### config.mk
export PLATFORM = asap7
export DESIGN_NAME = i2c_target_regif
export DESIGN_NICKNAME = d
export VERILOG_FILES = /design/src/rtl/i2c_target_regif_pkg.sv /design/src/rtl/i2c_sync_edge.sv /design/src/rtl/i2c_target_regif.sv
export SDC_FILE = /design/constraint.sdc
export NUM_CORES = 1
export LEC_CHECK = 0
export ABC_CLOCK_PERIOD_IN_PS = 228
export BUFFER_PORTS_ARGS = -buffer_cell BUFx2_ASAP7_75t_R
export CAP_MARGIN = 20
export CORE_MARGIN = 0.5
export CORE_UTILIZATION = 59
export CORNER = BC
export CTS_CLUSTER_SIZE = 16
export DETAILED_ROUTE_END_ITERATION = 6
export PLACE_DENSITY = 0.79
export SLEW_MARGIN = 20
export SYNTH_ARGS = -nofsm -noshare
export SYNTH_HDL_FRONTEND = slang
export SYNTH_SLANG_ARGS = --single-unit
### constraint.sdc
# times in ps, capacitances in fF
create_clock -name clk -period 228 [get_ports clk]
set_input_delay 45.6 -clock clk [delete_from_list [all_inputs] [get_ports clk]]
set_output_delay 45.6 -clock clk [all_outputs]
set_load 5 [all_outputs]
### src/rtl/i2c_target_regif_pkg.sv
// Shared types and constants for the I2C target register interface.
package i2c_target_regif_pkg;

  // Protocol phases of the target, from address match to end of transfer.
  typedef enum logic [3:0] {
    S_IDLE,
    S_ADDR,
    S_ADDR_ACK,
    S_SUB,
    S_SUB_ACK,
    S_WDATA,
    S_WDATA_ACK,
    S_RDATA,
    S_RD_MACK,
    S_WAIT_STOP
  } state_t;

  localparam logic [6:0] DEV_ADDR_DEFAULT = 7'h70;

  // Bus level carried in an acknowledge slot.
  localparam logic ACK = 1'b0;
  localparam logic NAK = 1'b1;

endpackage

### src/rtl/i2c_sync_edge.sv
// Multi-flop synchronizer for a raw I2C pin plus rise/fall detection.
// Flops reset to 1 so an idle (pulled-up) bus shows no edge out of reset.
module i2c_sync_edge #(
  parameter int SYNC_STAGES = 2
) (
  input  logic clk,
  input  logic rst_n,
  input  logic d_in,
  output logic level,
  output logic rise,
  output logic fall
);

  logic [SYNC_STAGES-1:0] sync_q, sync_d;
  logic                   prev_q, prev_d;

  // Shift chain: stage 0 takes the pin, the last stage feeds the edge detector.
  always_comb begin
    sync_d[0] = d_in;
    for (int i = 1; i < SYNC_STAGES; i++) begin
      sync_d[i] = sync_q[i-1];
    end
    prev_d = sync_q[SYNC_STAGES-1];
  end

  // Synchronizer and edge-detect registers.
  always_ff @(posedge clk or negedge rst_n) begin
    if (!rst_n) begin
      sync_q <= '1;
      prev_q <= 1'b1;
    end else begin
      sync_q <= sync_d;
      prev_q <= prev_d;
    end
  end

  assign level = sync_q[SYNC_STAGES-1];
  assign rise  = level & ~prev_q;
  assign fall  = ~level & prev_q;

endmodule

### src/rtl/i2c_target_regif.sv
// I2C target front end: START/STOP decode, device address match, sub-address
// capture, write strobes and read fetches with sub-address auto-increment.
// SDA is open-drain: sda_oe=1 pulls low, otherwise the line is released.
module i2c_target_regif
  import i2c_target_regif_pkg::*;
#(
  parameter logic [6:0] DEV_ADDR    = DEV_ADDR_DEFAULT,
  parameter int         SYNC_STAGES = 2
) (
  input  logic       clk,
  input  logic       rst_n,
  input  logic       sda_in,
  input  logic       scl_in,
  output logic       sda_oe,
  output logic [7:0] reg_addr,
  output logic [7:0] reg_wdata,
  output logic       reg_we,
  output logic       reg_rd,
  input  logic [7:0] reg_rdata,
  output logic       bus_active
);

  logic sda, sda_rise, sda_fall;
  logic scl, scl_rise, scl_fall;
  logic start, stop;

  i2c_sync_edge #(.SYNC_STAGES(SYNC_STAGES)) u_sync_sda (
    .clk(clk), .rst_n(rst_n), .d_in(sda_in),
    .level(sda), .rise(sda_rise), .fall(sda_fall)
  );

  i2c_sync_edge #(.SYNC_STAGES(SYNC_STAGES)) u_sync_scl (
    .clk(clk), .rst_n(rst_n), .d_in(scl_in),
    .level(scl), .rise(scl_rise), .fall(scl_fall)
  );

  assign start = sda_fall & scl;
  assign stop  = sda_rise & scl;

  state_t     state_q, state_d;
  logic [3:0] bit_cnt_q, bit_cnt_d;
  logic [7:0] shift_q, shift_d;
  logic [7:0] reg_addr_q, reg_addr_d;
  logic [7:0] reg_wdata_q, reg_wdata_d;
  logic       reg_we_q, reg_we_d;
  logic       sda_oe_q, sda_oe_d;
  logic       bus_active_q, bus_active_d;
  logic       ack_phase_q, ack_phase_d;  // 0: ACK not yet driven, 1: ACK on the bus
  logic       rw_q, rw_d;
  logic       rd_fire;
  logic [7:0] byte_in;

  // Next-state and output decode; START/STOP override any bit activity.
  always_comb begin
    state_d      = state_q;
    bit_cnt_d    = bit_cnt_q;
    shift_d      = shift_q;
    reg_addr_d   = reg_addr_q;
    reg_wdata_d  = reg_wdata_q;
    reg_we_d     = 1'b0;
    sda_oe_d     = sda_oe_q;
    bus_active_d = bus_active_q;
    ack_phase_d  = ack_phase_q;
    rw_d         = rw_q;
    rd_fire      = 1'b0;
    byte_in      = {shift_q[6:0], sda};

    // Auto-increment lands the cycle after the write strobe.
    if (reg_we_q) reg_addr_d = reg_addr_q + 8'd1;

    if (start) begin
      state_d      = S_ADDR;
      bit_cnt_d    = 4'd0;
      sda_oe_d     = 1'b0;
      bus_active_d = 1'b1;
      ack_phase_d  = 1'b0;
    end else if (stop) begin
      state_d      = S_IDLE;
      bit_cnt_d    = 4'd0;
      sda_oe_d     = 1'b0;
      bus_active_d = 1'b0;
      ack_phase_d  = 1'b0;
    end else begin
      case (state_q)
        S_ADDR, S_SUB, S_WDATA: begin
          if (scl_rise) begin
            shift_d   = byte_in;
            bit_cnt_d = bit_cnt_q + 4'd1;
            if (bit_cnt_q == 4'd7) begin
              bit_cnt_d = 4'd0;
              case (state_q)
                S_ADDR: begin
                  if (byte_in[7:1] == DEV_ADDR) begin
                    state_d = S_ADDR_ACK;
                    rw_d    = byte_in[0];
                  end else begin
                    state_d = S_WAIT_STOP;
                  end
                end
                S_SUB: begin
                  reg_addr_d = byte_in;
                  state_d    = S_SUB_ACK;
                end
                default: begin
                  reg_wdata_d = byte_in;
                  reg_we_d    = 1'b1;
                  state_d     = S_WDATA_ACK;
                end
              endcase
            end
          end
        end
        S_ADDR_ACK, S_SUB_ACK, S_WDATA_ACK: begin
          if (scl_fall) begin
            if (!ack_phase_q) begin
              sda_oe_d    = ~ACK;
              ack_phase_d = 1'b1;
            end else begin
              sda_oe_d    = 1'b0;
              ack_phase_d = 1'b0;
              bit_cnt_d   = 4'd0;
              if (state_q == S_ADDR_ACK && rw_q) begin
                // The ACK-release fall also begins the first read byte.
                state_d  = S_RDATA;
                rd_fire  = 1'b1;
                shift_d  = reg_rdata;
                sda_oe_d = ~reg_rdata[7];
              end else if (state_q == S_ADDR_ACK) begin
                state_d = S_SUB;
              end else begin
                state_d = S_WDATA;
              end
            end
          end
        end
        S_RDATA: begin
          if (scl_rise) begin
            bit_cnt_d = bit_cnt_q + 4'd1;
          end else if (scl_fall) begin
            if (bit_cnt_q == 4'd0) begin
              // First fall after a master ACK: fetch the next byte.
              rd_fire  = 1'b1;
              shift_d  = reg_rdata;
              sda_oe_d = ~reg_rdata[7];
            end else if (bit_cnt_q == 4'd8) begin
              sda_oe_d  = 1'b0;
              bit_cnt_d = 4'd0;
              state_d   = S_RD_MACK;
            end else begin
              shift_d  = {shift_q[6:0], 1'b0};
              sda_oe_d = ~shift_q[6];
            end
          end
        end
        S_RD_MACK: begin
          if (scl_rise) begin
            if (sda == NAK) begin
              state_d = S_WAIT_STOP;
            end else begin
              reg_addr_d = reg_addr_q + 8'd1;
              bit_cnt_d  = 4'd0;
              state_d    = S_RDATA;
            end
          end
        end
        default: ;
      endcase
    end
  end

  // State and output registers.
  always_ff @(posedge clk or negedge rst_n) begin
    if (!rst_n) begin
      state_q      <= S_IDLE;
      bit_cnt_q    <= 4'd0;
      shift_q      <= 8'd0;
      reg_addr_q   <= 8'd0;
      reg_wdata_q  <= 8'd0;
      reg_we_q     <= 1'b0;
      sda_oe_q     <= 1'b0;
      bus_active_q <= 1'b0;
      ack_phase_q  <= 1'b0;
      rw_q         <= 1'b0;
    end else begin
      state_q      <= state_d;
      bit_cnt_q    <= bit_cnt_d;
      shift_q      <= shift_d;
      reg_addr_q   <= reg_addr_d;
      reg_wdata_q  <= reg_wdata_d;
      reg_we_q     <= reg_we_d;
      sda_oe_q     <= sda_oe_d;
      bus_active_q <= bus_active_d;
      ack_phase_q  <= ack_phase_d;
      rw_q         <= rw_d;
    end
  end

  assign sda_oe     = sda_oe_q;
  assign reg_addr   = reg_addr_q;
  assign reg_wdata  = reg_wdata_q;
  assign reg_we     = reg_we_q;
  assign reg_rd     = rd_fire;
  assign bus_active = bus_active_q;

endmodule

==> Flow_metrics.wiki, run 1 <==
{| class="wikitable"
! Metric !! Value
|-
| Root buffer cell || BUFx2_ASAP7_75t_R
|-
| CTS clock-pin slew for the worst setup and hold paths || 29 ps
|-
| Number of I/O pins || 32
|-
| Critical path type || reg2out
|-
| Average wire per cell in the routed design || 1.79 um
|-
| Launching element type of the critical path || flip-flop
|-
| RD Place Congestion || 0.561
|-
| Maximum root-to-sink buffer count || 2
|-
| Number of synthesized register bits || 42
|-
| Setup violation total in the final timing report || 0
|-
| Fraction of post-synthesis cell area in the top cell type by area || 39.2%
|-
| Arrival time reported for the critical path endpoint || 182 ps
|-
| CTS buffer count || 5
|-
| Pwr Total || 1.48 mW
|-
| Outcome || finished clean
|-
| Detailed-routing iteration count for the pre-antenna-repair pass || 4
|-
| Critical path fanouts, max || 4
|-
| Drt initial violations || 90
|-
| Post-synthesis cell type with the largest combined area || DFFASRHQNx1_ASAP7_75t_R
|-
| Layout cell share with drive strength beyond 1 || 37.3%
|-
| Synthesis warning total || 1
|-
| Power Dens Cells || 30000 nW/um^2
|-
| Detailed Route WL || 817 um
|-
| Hold WC Path Type || in2reg
|-
| Worst Setup SP || state_q[0]$_DFFE_PN0P_
|-
| Ant diodes || 0
|-
| Parity-gate share of the synthesized area counting xor and xnor cells || 4.02%
|-
| Via total after detailed routing || 3247
|-
| Max Slew Vio Count || 0
|-
| Die span in x || 9.30 um
|-
| FFs w/ async S/R, synth || 100%
|-
| Cell area after technology mapping || 40.6 sq um
|-
| Global-route wire length before repair || 1310 um
|-
| Number of different library cells in the post-synthesis netlist || 41
|-
| Remaining Overflow, GRT || 0
|-
| Pin count of the biggest net entering global routing || 33
|-
| Area of the core region || 66.5 sq um
|-
| CTS tree || built
|-
| Arithmetic-cell share of the synthesized area counting full adders, half adders and majority gates || 0%
|-
| Highest ir drop seen on vdd || 6.71 mV
|-
| Effective utilization at floorplan || 61.1%
|-
| RSZ-0062 raised after global routing || true
|-
| Worst max-slew margin expressed relative to the limit || 66.5%
|-
| Count of nets after finishing || 408
|-
| Minimum period implied by the final worst setup slack || 228 ps
|-
| Actual slew at the worst max-slew pin || 107 ps
|-
| Clock latency on the worst-skew pair || 41 ps
|-
| Static leakage power || 27.3 nW
|-
| Post-synthesis to final-layout area growth || 21.1%
|-
| Largest family of logic cells by synthesized area || compound AO/OA/AOI/OAI gates
|-
| Area of the die || 86.5 sq um
|-
| F_max || 4390 MHz
|-
| Most used standard cell by instance count after synthesis || DFFASRHQNx1_ASAP7_75t_R
|-
| Simple logic cell fraction of the synthesized area || 22.1%
|-
| Remaining design rule violation count || 0
|-
| Sequential share of the synthesized area || 39.2%
|-
| Total GRT Usage || 11.9%
|-
| Number of placed instances, taps included || 436
|-
| Mean number of vias per cell || 7.11
|-
| Crit path capture type || output port
|-
| Number of hold violations in the final report || 0
|-
| Post-place setup slack || 12.6 ps
|-
| Worst path setup slack after routing || 0.441 ps
|-
| Cell types occupying the most area after synthesis || DFFASRHQNx1_ASAP7_75t_R, NAND2x1_ASAP7_75t_R, OA21x2_ASAP7_75t_R
|-
| Final-layout fill cell count || 356
|-
| Top post-synthesis cells by count || DFFASRHQNx1_ASAP7_75t_R, INVx1_ASAP7_75t_R, NAND2x1_ASAP7_75t_R
|-
| Reported max-cap violation count || 0
|-
| Number of non-filler instances in the completed layout || 457
|-
| Die Height || 9.30 um
|-
| Number of cells produced by synthesis || 296
|-
| Port Buf Inserts || 31
|-
| Maximum level of the CTS H-tree || 2
|-
| TritonCTS sink count || 42
|-
| Detailed placement HPWL || 609 um
|-
| Portion of the clock cycle consumed by the worst path in the final layout || 99.8%
|-
| Compound-cell area share of the yosys netlist || 26.6%
|-
| Row Count || 30
|-
| Worst clock skew || 4.07 ps
|-
| Number of antenna-violating nets in the routed design || 0
|-
| Critical R2R Launch || bit_cnt_q[0]$_DFFE_PN0P_
|-
| Crit path required time || 182 ps
|-
| Final worst hold slack || 12.4 ps
|-
| Average instance area after synthesis || 0.137 sq um
|-
| Number of global-route vias before repair || 2934
|-
| Startpoint of the lowest-slack hold path || scl_in
|-
| Core Util, Final || 74.1%
|-
| Predominant post-synthesis flop cell || DFFASRHQNx1_ASAP7_75t_R
|}
==> where the power goes <==
part	switching [mW]	total [mW]	internal (mW)
sequential	0.0773	0.395	0.317
clock	0.0950	0.136	0.0409
combinational	0.494	0.946	0.452
==> critical path, cell delays in order, from the launching register on <==
cell and delay [ps]:
DFFASRHQNx1_ASAP7_75t_R 47, BUFx3_ASAP7_75t_R 19, NAND2x2_ASAP7_75t_R 7, OR5x1_ASAP7_75t_R 38
AOI21x1_ASAP7_75t_R 11, BUFx3_ASAP7_75t_R 18
==> sequential cells by signal, summed over array words and instances, names as in the netlist, 2 cells and up <==
name,count
reg_wdata,8
state_q,4
u_sync_sda.sync_q,2
shift_q,7
reg_addr,8
bit_cnt_q,4
u_sync_scl.sync_q,2
==> per-stage QoR <==
| stage | instance area [sq um] | setup TNS [ps] |
|---|---|---|
| detailed placement | 47.0 | 0 |
| global placement | 47.0 | 0 |
| finish | 49.2 | 0 |
| floorplan | 42.4 | 0 |
| CTS | 48.7 | 0 |
| global route | 49.2 | -4.82 |
==> final timing paths <==
path                                                       end  slack [ps]  depth (start not counted)
worst max register to register           reg_addr[5]$_DFF_PN0_           3                          7
worst min-delay path            u_sync_scl.sync_q[0]$_DFF_PN1_          12                          2
worst max-delay path                                    reg_rd         0.4                          5
worst min register to register  u_sync_scl.sync_q[1]$_DFF_PN1_          32                          1
min in group asynchronous             reg_wdata[0]$_DFFE_PN0P_          19                          1
max in group asynchronous                reg_addr[4]$_DFF_PN0_         146                          2
==> routing by layer <==
layer,up-vias,routed length [um],track usage [%]
M3,279,442,25.6
M2,1734,264,26.9
M4,35,91,2.16
M6,0,0,0
M1,1199,-,-
M5,0,17,2.94
M7,-,0,0
==> final cells by class <==
type                    count  area (sq um)  area share (%)
inverters                  42          1.91            3.88
repair buffers             65          5.48            11.1
clock buffers               6         0.437           0.888
tie cells                  42          1.84            3.73
flip-flops and latches     42          15.9            32.3
multi-input cells         198          21.7            44.2
well taps                  60          1.75            3.55
clock inverters             2         0.160           0.326
==> cell usage in the layout, fill, tap and decap left out, types with 5 or more instances in the layout <==
| master | n |
|---|---|
| DFFASRHQNx1_ASAP7_75t_R | 42 |
| TIEHIx1_ASAP7_75t_R | 42 |
| INVx1_ASAP7_75t_R | 38 |
| BUFx2_ASAP7_75t_R | 38 |
| BUFx3_ASAP7_75t_R | 28 |
| NAND2x1_ASAP7_75t_R | 22 |
| OA21x2_ASAP7_75t_R | 19 |
| OR3x1_ASAP7_75t_R | 14 |
| AO21x1_ASAP7_75t_R | 14 |
| AOI21x1_ASAP7_75t_R | 14 |
| OA211x2_ASAP7_75t_R | 11 |
| AND3x1_ASAP7_75t_R | 11 |
| AND2x2_ASAP7_75t_R | 10 |
| AO22x1_ASAP7_75t_R | 9 |
| NOR2x1_ASAP7_75t_R | 8 |
| OR2x2_ASAP7_75t_R | 7 |
| AO32x1_ASAP7_75t_R | 7 |
| XNOR2x2_ASAP7_75t_R | 6 |
| OAI21x1_ASAP7_75t_R | 6 |
| AND4x1_ASAP7_75t_R | 5 |
==> logic make-up after synthesis <==
| logic type | after synthesis |
|---|---|
| xor+xnor | 10 |
| buf+inv | 55 |
| other cells | 1 |
| flops | 42 |
| simple gates | 95 |
| compound gates | 93 |
==> what timing repair did <==
action	CTS	global route
gates resized for setup	3	5
hold buffers	2	0
setup buffers	9	2
endpoints found under the setup margin	1	9
pin swaps	1	5
endpoints found under the hold margin	2	0
No activity file was read; power rests on OpenSTA's default activity.
==> run 2: changes to the inputs <==
--- a/config.mk
+++ b/config.mk
@@ -8,12 +8,14 @@
 export ABC_CLOCK_PERIOD_IN_PS = 228
 export BUFFER_PORTS_ARGS = -buffer_cell BUFx2_ASAP7_75t_R
 export CAP_MARGIN = 20
+export CELL_PAD_IN_SITES_DETAIL_PLACEMENT = 1
+export CELL_PAD_IN_SITES_GLOBAL_PLACEMENT = 1
 export CORE_MARGIN = 0.5
-export CORE_UTILIZATION = 59
+export CORE_UTILIZATION = 48
 export CORNER = BC
 export CTS_CLUSTER_SIZE = 16
 export DETAILED_ROUTE_END_ITERATION = 6
-export PLACE_DENSITY = 0.79
+export PLACE_DENSITY = 0.8
 export SLEW_MARGIN = 20
 export SYNTH_ARGS = -nofsm -noshare
 export SYNTH_HDL_FRONTEND = slang
==> run 2 against run 1 <==
  * The flow now finishes with violations (setup timing)
  * Cell area increased by 1.1%
  * Sequential share of layout area decreased by 0.35 points
  * Flip-flop and latch count unchanged
  * Die area increased by 20%
  * Critical path depth unchanged
  * Sequential power about the same
  * Final cell count increased by 2.4%
  * First-iteration DRC count decreased by 26%
  * Register-to-register slack about the same
  * Via count increased by 1.1%
==> Flow_metrics.wiki, run 2 (synthesis gave the netlist of run 1 again) <==
{| class="wikitable"
! Metric !! Value
|-
| Root buffer cell || BUFx2_ASAP7_75t_R
|-
| RD Place Congestion || 0.547 (-2.6%)
|-
| Instance area at placement || 47.4 sq um (+0.68%)
|-
| Destination of the worst register-to-register timing path || shift_q[2]$_DFFE_PN0P_
|-
| Cell type group with the largest total delay on the critical path || simple AND/OR/NAND/NOR gates
|-
| TritonCTS sink count || 42 (unchanged)
|-
| Number of global-route vias before repair || 3111 (+6.0%)
|-
| Detailed placement HPWL || 708 um (+16%)
|-
| Critical path type || reg2out
|-
| Actual slew at the worst max-slew pin || 117 ps (+9.21 ps)
|-
| CTS clock-pin slew for the worst setup and hold paths || 32 ps (+3 ps)
|-
| Post-synthesis to final-layout area growth || 22.5%
|-
| Slack of the worst reg-to-reg path || 2 ps (about the same)
|-
| Path depth of the worst reg2reg path || 8 (+1)
|-
| Die Height || 10.2 um (+9.7%)
|-
| Area of the core region || 81.3 sq um (+22%)
|-
| RSZ-0062 raised after global routing || true
|-
| Most frequent cells in the layout || DFFASRHQNx1_ASAP7_75t_R, TIEHIx1_ASAP7_75t_R, INVx1_ASAP7_75t_R
|-
| Worst clock skew || 4.33 ps (+0.257 ps)
|-
| F_max || 4370 MHz (-0.63%)
|-
| Area of the multi-input gates || 21.7 sq um (-0.20%)
|-
| Die span in x || 10.2 um (+9.7%)
|-
| End point of the critical path || reg_rd
|-
| Worst hold path cell count || 2 (unchanged)
|-
| Core Util, Final || 61.2% (-13 points)
|-
| Minimum period implied by the final worst setup slack || 229 ps (+1.45 ps)
|-
| Pin count of the biggest net entering global routing || 33 (unchanged)
|-
| Worst path setup slack after routing || -1.01 ps (-1.45 ps)
|-
| Final worst hold slack || 11.6 ps (-0.834 ps)
|-
| Port Buf Inserts || 31 (unchanged)
|-
| Violations in the final reports || setup timing
|-
| Power Dens Cells || 30800 nW/um^2 (+2.8%)
|-
| Finished Cell Area || 49.8 sq um (+1.1%)
|-
| Total GRT Usage || 11.9% (about the same)
|-
| Row Count || 33 (+10%)
|-
| Critical R2R Launch || state_q[0]$_DFFE_PN0P_
|-
| M3 routed WL || 520 um (+18%)
|-
| Number of non-filler instances in the completed layout || 468 (+2.4%)
|-
| Highest ir drop seen on vdd || 6.35 mV (-5.3%)
|-
| CTS tree || built
|-
| Maximum root-to-sink buffer count || 2 (unchanged)
|-
| Average wire per cell in the routed design || 2.03 um (+14%)
|-
| Max Slew Vio Count || 0 (unchanged)
|-
| Number of antenna-violating nets in the routed design || 0 (unchanged)
|-
| Detailed-routing iteration count for the pre-antenna-repair pass || 3 (-1)
|-
| Arrival time reported for the critical path endpoint || 183 ps (about the same)
|-
| Critical path fanouts, max || 4 (unchanged)
|-
| Drt initial violations || 67 (-26%)
|-
| Area of the die || 104 sq um (+20%)
|-
| Hold WC Path Type || in2reg
|-
| Cell at the slowest stage of the critical path || DFFASRHQNx1_ASAP7_75t_R
|-
| Largest stage delay on the critical path || 51 ps (+4 ps)
|-
| Wire length on M4 || 81 um (-11%)
|-
| M2 wire length || 327 um (+24%)
|-
| Worst max-slew margin expressed relative to the limit || 63.6% (-2.9 points)
|-
| Outcome || complete, but fails checks
|-
| Number of hold violations in the final report || 0 (unchanged)
|-
| Ant diodes || 0 (unchanged)
|-
| Detailed Route WL || 950 um (+16%)
|-
| Global-route wire length before repair || 1520 um (+16%)
|-
| Static leakage power || 27.7 nW (+1.6%)
|-
| Number of I/O pins || 32 (unchanged)
|-
| Clock latency on the worst-skew pair || 42 ps (about the same)
|-
| Crit path capture type || output port
|-
| Mean number of vias per cell || 7.02 (-1.2%)
|-
| Layout cell share with drive strength beyond 1 || 38.6% (+1.3 points)
|-
| Maximum level of the CTS H-tree || 2 (unchanged)
|-
| Cells along the critical path || NAND3x1 > NOR2x1 > NAND2x1 > AOI21x1 > BUFx3
|-
| Reported max-cap violation count || 0 (unchanged)
|-
| Count of nets after finishing || 413 (+1.2%)
|-
| Number of placed instances, taps included || 445 (+2.1%)
|-
| Seq. cell area || 15.9 sq um (unchanged)
|-
| Via total after detailed routing || 3284 (+1.1%)
|-
| Effective utilization at floorplan || 50.0% (-11 points)
|-
| Worst Setup SP || bit_cnt_q[2]$_DFFE_PN0P_
|-
| Launching element type of the critical path || flip-flop
|-
| Number of logic stages on the critical path including buffering || 5 (unchanged)
|-
| Final-layout fill cell count || 649 (+82%)
|-
| Remaining Overflow, GRT || 0 (unchanged)
|-
| Crit path required time || 182 ps (about the same)
|-
| Setup violation total in the final timing report || 1 (+1)
|-
| CTS buffer count || 5 (unchanged)
|-
| Number of buffers and inverters on the critical path || 1 (-1)
|-
| Remaining design rule violation count || 0 (unchanged)
|-
| Portion of the clock cycle consumed by the worst path in the final layout || 100% (+0.64 points)
|}
[run 2: cell types whose count changed in the layout (fill, tap and decap cells not counted), sizes merged]
cell  before  now
BUF       71   76
[run 2: worst min-delay path by stage]
stage,slack (ps),end,start
2_1_floorplan,20,u_sync_scl.prev_q$_DFF_PN1_,rst_n
3_3_place_gp,31,u_sync_sda.sync_q[1]$_DFF_PN1_,u_sync_sda.sync_q[0]$_DFF_PN1_
3_5_place_dp,32,u_sync_sda.sync_q[1]$_DFF_PN1_,u_sync_sda.sync_q[0]$_DFF_PN1_
4_1_cts,11,u_sync_scl.sync_q[0]$_DFF_PN1_,scl_in
5_1_grt,9,u_sync_scl.sync_q[0]$_DFF_PN1_,scl_in
6_report,12,u_sync_scl.sync_q[0]$_DFF_PN1_,scl_in
[run 2: power by group]
part	internal, mW	total (mW)	switching, mW
sequential	0.317	0.397	0.0796
combinational	0.464	0.967	0.503
clock	0.0668	0.169	0.102
[run 2: final cells by class]
type                            count  share of cell area [%]
Clock buffer                        6                    1.20
Clock inverter                      2                   0.381
Inverter                           42                    3.81
Multi-Input combinational cell    198                    43.6
Sequential cell                    42                    32.0
Tap cell                           66                    3.87
Tie cell                           42                    3.69
Timing Repair Buffer               70                    11.5
[run 2: per-layer routing]
layer / part of all wire (%) / up-vias / global-route usage (%)
M1: - / 1211 / -
M2: 34 / 1846 / 26.0
M3: 55 / 198 / 26.6
M4: 8.5 / 29 / 2.29
M5: 2.1 / 0 / 2.62
M6: 0 / 0 / 0
M7: 0 / - / 0
[run 2: repair_timing]
item	4_1_cts	5_1_grt
endpoints found under the setup margin	7	15
hold buffers	2	0
gates resized for setup	2	7
hold endpoints to repair	2	0
setup buffers	12	2
pin swaps	3	3
[run 2: stage by stage]
step	power, mW	worst slack (ps)	setup TNS, ps
6_report	1.53	-1.01	-1.01
5_1_grt	1.58	-5.92	-11.7
4_1_cts	1.49	-2.05	-2.05
3_5_place_dp	1.27	4.32	0
3_3_place_gp	1.26	7.27	0
2_1_floorplan	1.12	8.52	0
==> run 3: changes to the inputs <==
--- a/config.mk
+++ b/config.mk
@@ -5,17 +5,17 @@
 export SDC_FILE = /design/constraint.sdc
 export NUM_CORES = 1
 export LEC_CHECK = 0
-export ABC_CLOCK_PERIOD_IN_PS = 228
+export ABC_CLOCK_PERIOD_IN_PS = 280
 export BUFFER_PORTS_ARGS = -buffer_cell BUFx2_ASAP7_75t_R
 export CAP_MARGIN = 20
 export CELL_PAD_IN_SITES_DETAIL_PLACEMENT = 1
 export CELL_PAD_IN_SITES_GLOBAL_PLACEMENT = 1
 export CORE_MARGIN = 0.5
-export CORE_UTILIZATION = 48
+export CORE_UTILIZATION = 51
 export CORNER = BC
 export CTS_CLUSTER_SIZE = 16
 export DETAILED_ROUTE_END_ITERATION = 6
-export PLACE_DENSITY = 0.8
+export PLACE_DENSITY = 0.84
 export SLEW_MARGIN = 20
 export SYNTH_ARGS = -nofsm -noshare
 export SYNTH_HDL_FRONTEND = slang
==> constraint.sdc (replaced) <==
# times in ps, capacitances in fF
create_clock -name clk -period 280 [get_ports clk]
set_input_delay 56 -clock clk [delete_from_list [all_inputs] [get_ports clk]]
set_output_delay 56 -clock clk [all_outputs]
set_load 5 [all_outputs]
==> run 3 against run 2 <==
  * The flow now finishes without violations
  * Sequential share of layout area up 2.4 points
  * Final cell count down 7.5%
  * Global-route usage down 0.29 points
  * Non-clock buffer count down 33
  * Routed wire length down 6.3%
  * First-iteration DRC count up 120%
  * Clock power down 33%
  * Total power down 28%
  * Hold slack worse by 0.92 ps
  * Critical endpoint unchanged
  * Highest routed layer unchanged
==> Flow_metrics.wiki, run 3 (synthesis gave the netlist of run 1 again) <==
{| class="wikitable"
! Metric !! Value
|-
| Outcome || finished clean
|-
| Worst max-slew margin expressed relative to the limit || 55.3% (-8.3 points)
|-
| Post-synthesis to final-layout area growth || 14.0%
|-
| TritonCTS sink count || 42 (unchanged)
|-
| Row Count || 32 (-3.0%)
|-
| Final worst hold slack || 10.7 ps (-0.915 ps)
|-
| Mean number of vias per cell || 7.08 (+0.91%)
|-
| RD Place Congestion || 0.532 (-2.7%)
|-
| Number of I/O pins || 32 (unchanged)
|-
| Layout cell share with drive strength beyond 1 || 31.4% (-7.1 points)
|-
| Power Dens Cells || 23800 nW/um^2 (-23%)
|-
| Largest stage delay on the critical path || 73 ps (+21 ps)
|-
| CTS buffer count || 5 (unchanged)
|-
| Detailed placement HPWL || 678 um (-4.2%)
|-
| Detailed-routing iteration count for the pre-antenna-repair pass || 4 (+1)
|-
| Number of antenna-violating nets in the routed design || 0 (unchanged)
|-
| Arrival time reported for the critical path endpoint || 216 ps (+33 ps)
|-
| Area of the core region || 76.5 sq um (-5.9%)
|-
| Most frequent cells in the layout || DFFASRHQNx1_ASAP7_75t_R, TIEHIx1_ASAP7_75t_R, INVx1_ASAP7_75t_R
|-
| Number of global-route vias before repair || 2954 (-5.0%)
|-
| Hold WC Path Type || in2reg
|-
| Static leakage power || 24.2 nW (-13%)
|-
| Ant diodes || 0 (unchanged)
|-
| Highest ir drop seen on vdd || 4.16 mV (-35%)
|-
| Effective utilization at floorplan || 53.1% (+3.1 points)
|-
| Launching element type of the critical path || flip-flop
|-
| Crit path required time || 224 ps (+42 ps)
|-
| Number of buffers and inverters on the critical path || 2 (+1)
|-
| Remaining Overflow, GRT || 0 (unchanged)
|-
| Remaining design rule violation count || 0 (unchanged)
|-
| Critical path fanouts, max || 8 (+4)
|-
| Total GRT Usage || 11.6% (-0.29 points)
|-
| Minimum period implied by the final worst setup slack || 272 ps
|-
| Via total after detailed routing || 3066 (-6.6%)
|-
| Worst clock skew || 4.89 ps (+0.567 ps)
|-
| Area of the die || 98.5 sq um (-5.3%)
|-
| Cell type group with the largest total delay on the critical path || flip-flops
|-
| Number of gates resized after cts || 0 (-2)
|-
| F_max || 3670 MHz
|-
| Finished Cell Area || 46.3 sq um (-6.9%)
|-
| Detailed Route WL || 890 um (-6.3%)
|-
| Final-layout fill cell count || 604 (-6.9%)
|-
| Number of hold violations in the final report || 0 (unchanged)
|-
| CTS clock-pin slew for the worst setup and hold paths || 30 ps (-2 ps)
|-
| RSZ-0062 raised after global routing || false
|-
| Number of placed instances, taps included || 424 (-4.7%)
|-
| Pin count of the biggest net entering global routing || 43 (+30%)
|-
| Reported max-cap violation count || 0 (unchanged)
|-
| Critical path type || reg2out
|-
| Core Util, Final || 60.6% (-0.66 points)
|-
| Seq. cell area || 15.9 sq um (unchanged)
|-
| Setup violation total in the final timing report || 0 (-1)
|-
| Cells along the critical path || INVx1 > AND4x2 > NAND2x1 > AOI21x1 > BUFx2
|-
| Global-route wire length before repair || 1450 um (-4.6%)
|-
| Area of the multi-input gates || 21.4 sq um (-1.2%)
|-
| Average wire per cell in the routed design || 2.06 um (+1.3%)
|-
| Maximum root-to-sink buffer count || 2 (unchanged)
|-
| Die Height || 9.93 um (-2.7%)
|-
| Port Buf Inserts || 31 (unchanged)
|-
| Clock latency on the worst-skew pair || 42 ps (about the same)
|-
| Die span in x || 9.93 um (-2.7%)
|-
| Portion of the clock cycle consumed by the worst path in the final layout || 97.3%
|-
| Cell at the slowest stage of the critical path || DFFASRHQNx1_ASAP7_75t_R
|-
| CTS tree || built
|-
| Setup TNS || 0 ps (+1.01 ps)
|-
| Max Slew Vio Count || 0 (unchanged)
|-
| Drt initial violations || 149 (+120%)
|-
| Root buffer cell || BUFx2_ASAP7_75t_R
|-
| Maximum level of the CTS H-tree || 2 (unchanged)
|-
| Count of nets after finishing || 380 (-8.0%)
|-
| Number of non-filler instances in the completed layout || 433 (-7.5%)
|-
| Actual slew at the worst max-slew pin || 143 ps (+26.5 ps)
|-
| Crit path capture type || output port
|-
| Instance area at placement || 45.7 sq um (-3.6%)
|}
==> run 3: per-stage QoR <==
step,setup slack (ps),total power [mW]
floorplan,60.5,0.915
global placement,38.7,0.980
detailed placement,36.0,0.987
finish,7.54,1.10
global route,0.0933,1.14
CTS,7.01,1.10
==> run 3: timing repair <==
item	4_1_cts	5_1_grt
setup endpoints to repair	0	1
hold buffers	0	0
setup buffers	0	1
==> run 3: area by class of cell <==
cell class,instances,share of cell area [%]
multi-input cells,198,46.3
flip-flops and latches,42,34.4
repair buffers,37,6.01
tie cells,42,3.96
clock buffers,6,0.944
well taps,64,4.03
clock inverters,2,0.346
inverters,42,4.09
==> run 3: path summary, 6_finish.rpt <==
kind | from | endpoint | slack, ps | cells past startpoint
min | scl_in | u_sync_scl.sync_q[0]$_DFF_PN1_ | 11 | 1
min reg2reg | u_sync_sda.sync_q[0]$_DFF_PN1_ | u_sync_sda.sync_q[1]$_DFF_PN1_ | 34 | 1
max reg2reg | state_q[0]$_DFFE_PN0P_ | shift_q[0]$_DFFE_PN0P_ | 26 | 7
max in group asynchronous | rst_n | u_sync_sda.sync_q[0]$_DFF_PN1_ | 189 | 1
min in group asynchronous | rst_n | reg_wdata[0]$_DFFE_PN0P_ | 38 | 1
max | state_q[2]$_DFFE_PN0P_ | reg_rd | 8 | 5
==> run 3: routing by layer <==
metal  track usage (%)  routed length (um)
M2                25.9                 309
M3                25.7                 490
M4                2.07                  75
M5                2.24                  15
M6                   0                   0
M7                   0                   0
==> run 3: where the power goes <==
group	switching, mW	total (mW)	internal, mW	leakage [nW]
clock network	0.0795	0.113	0.0334	0.375
registers	0.0940	0.353	0.259	4.61
logic	0.346	0.638	0.292	19.2
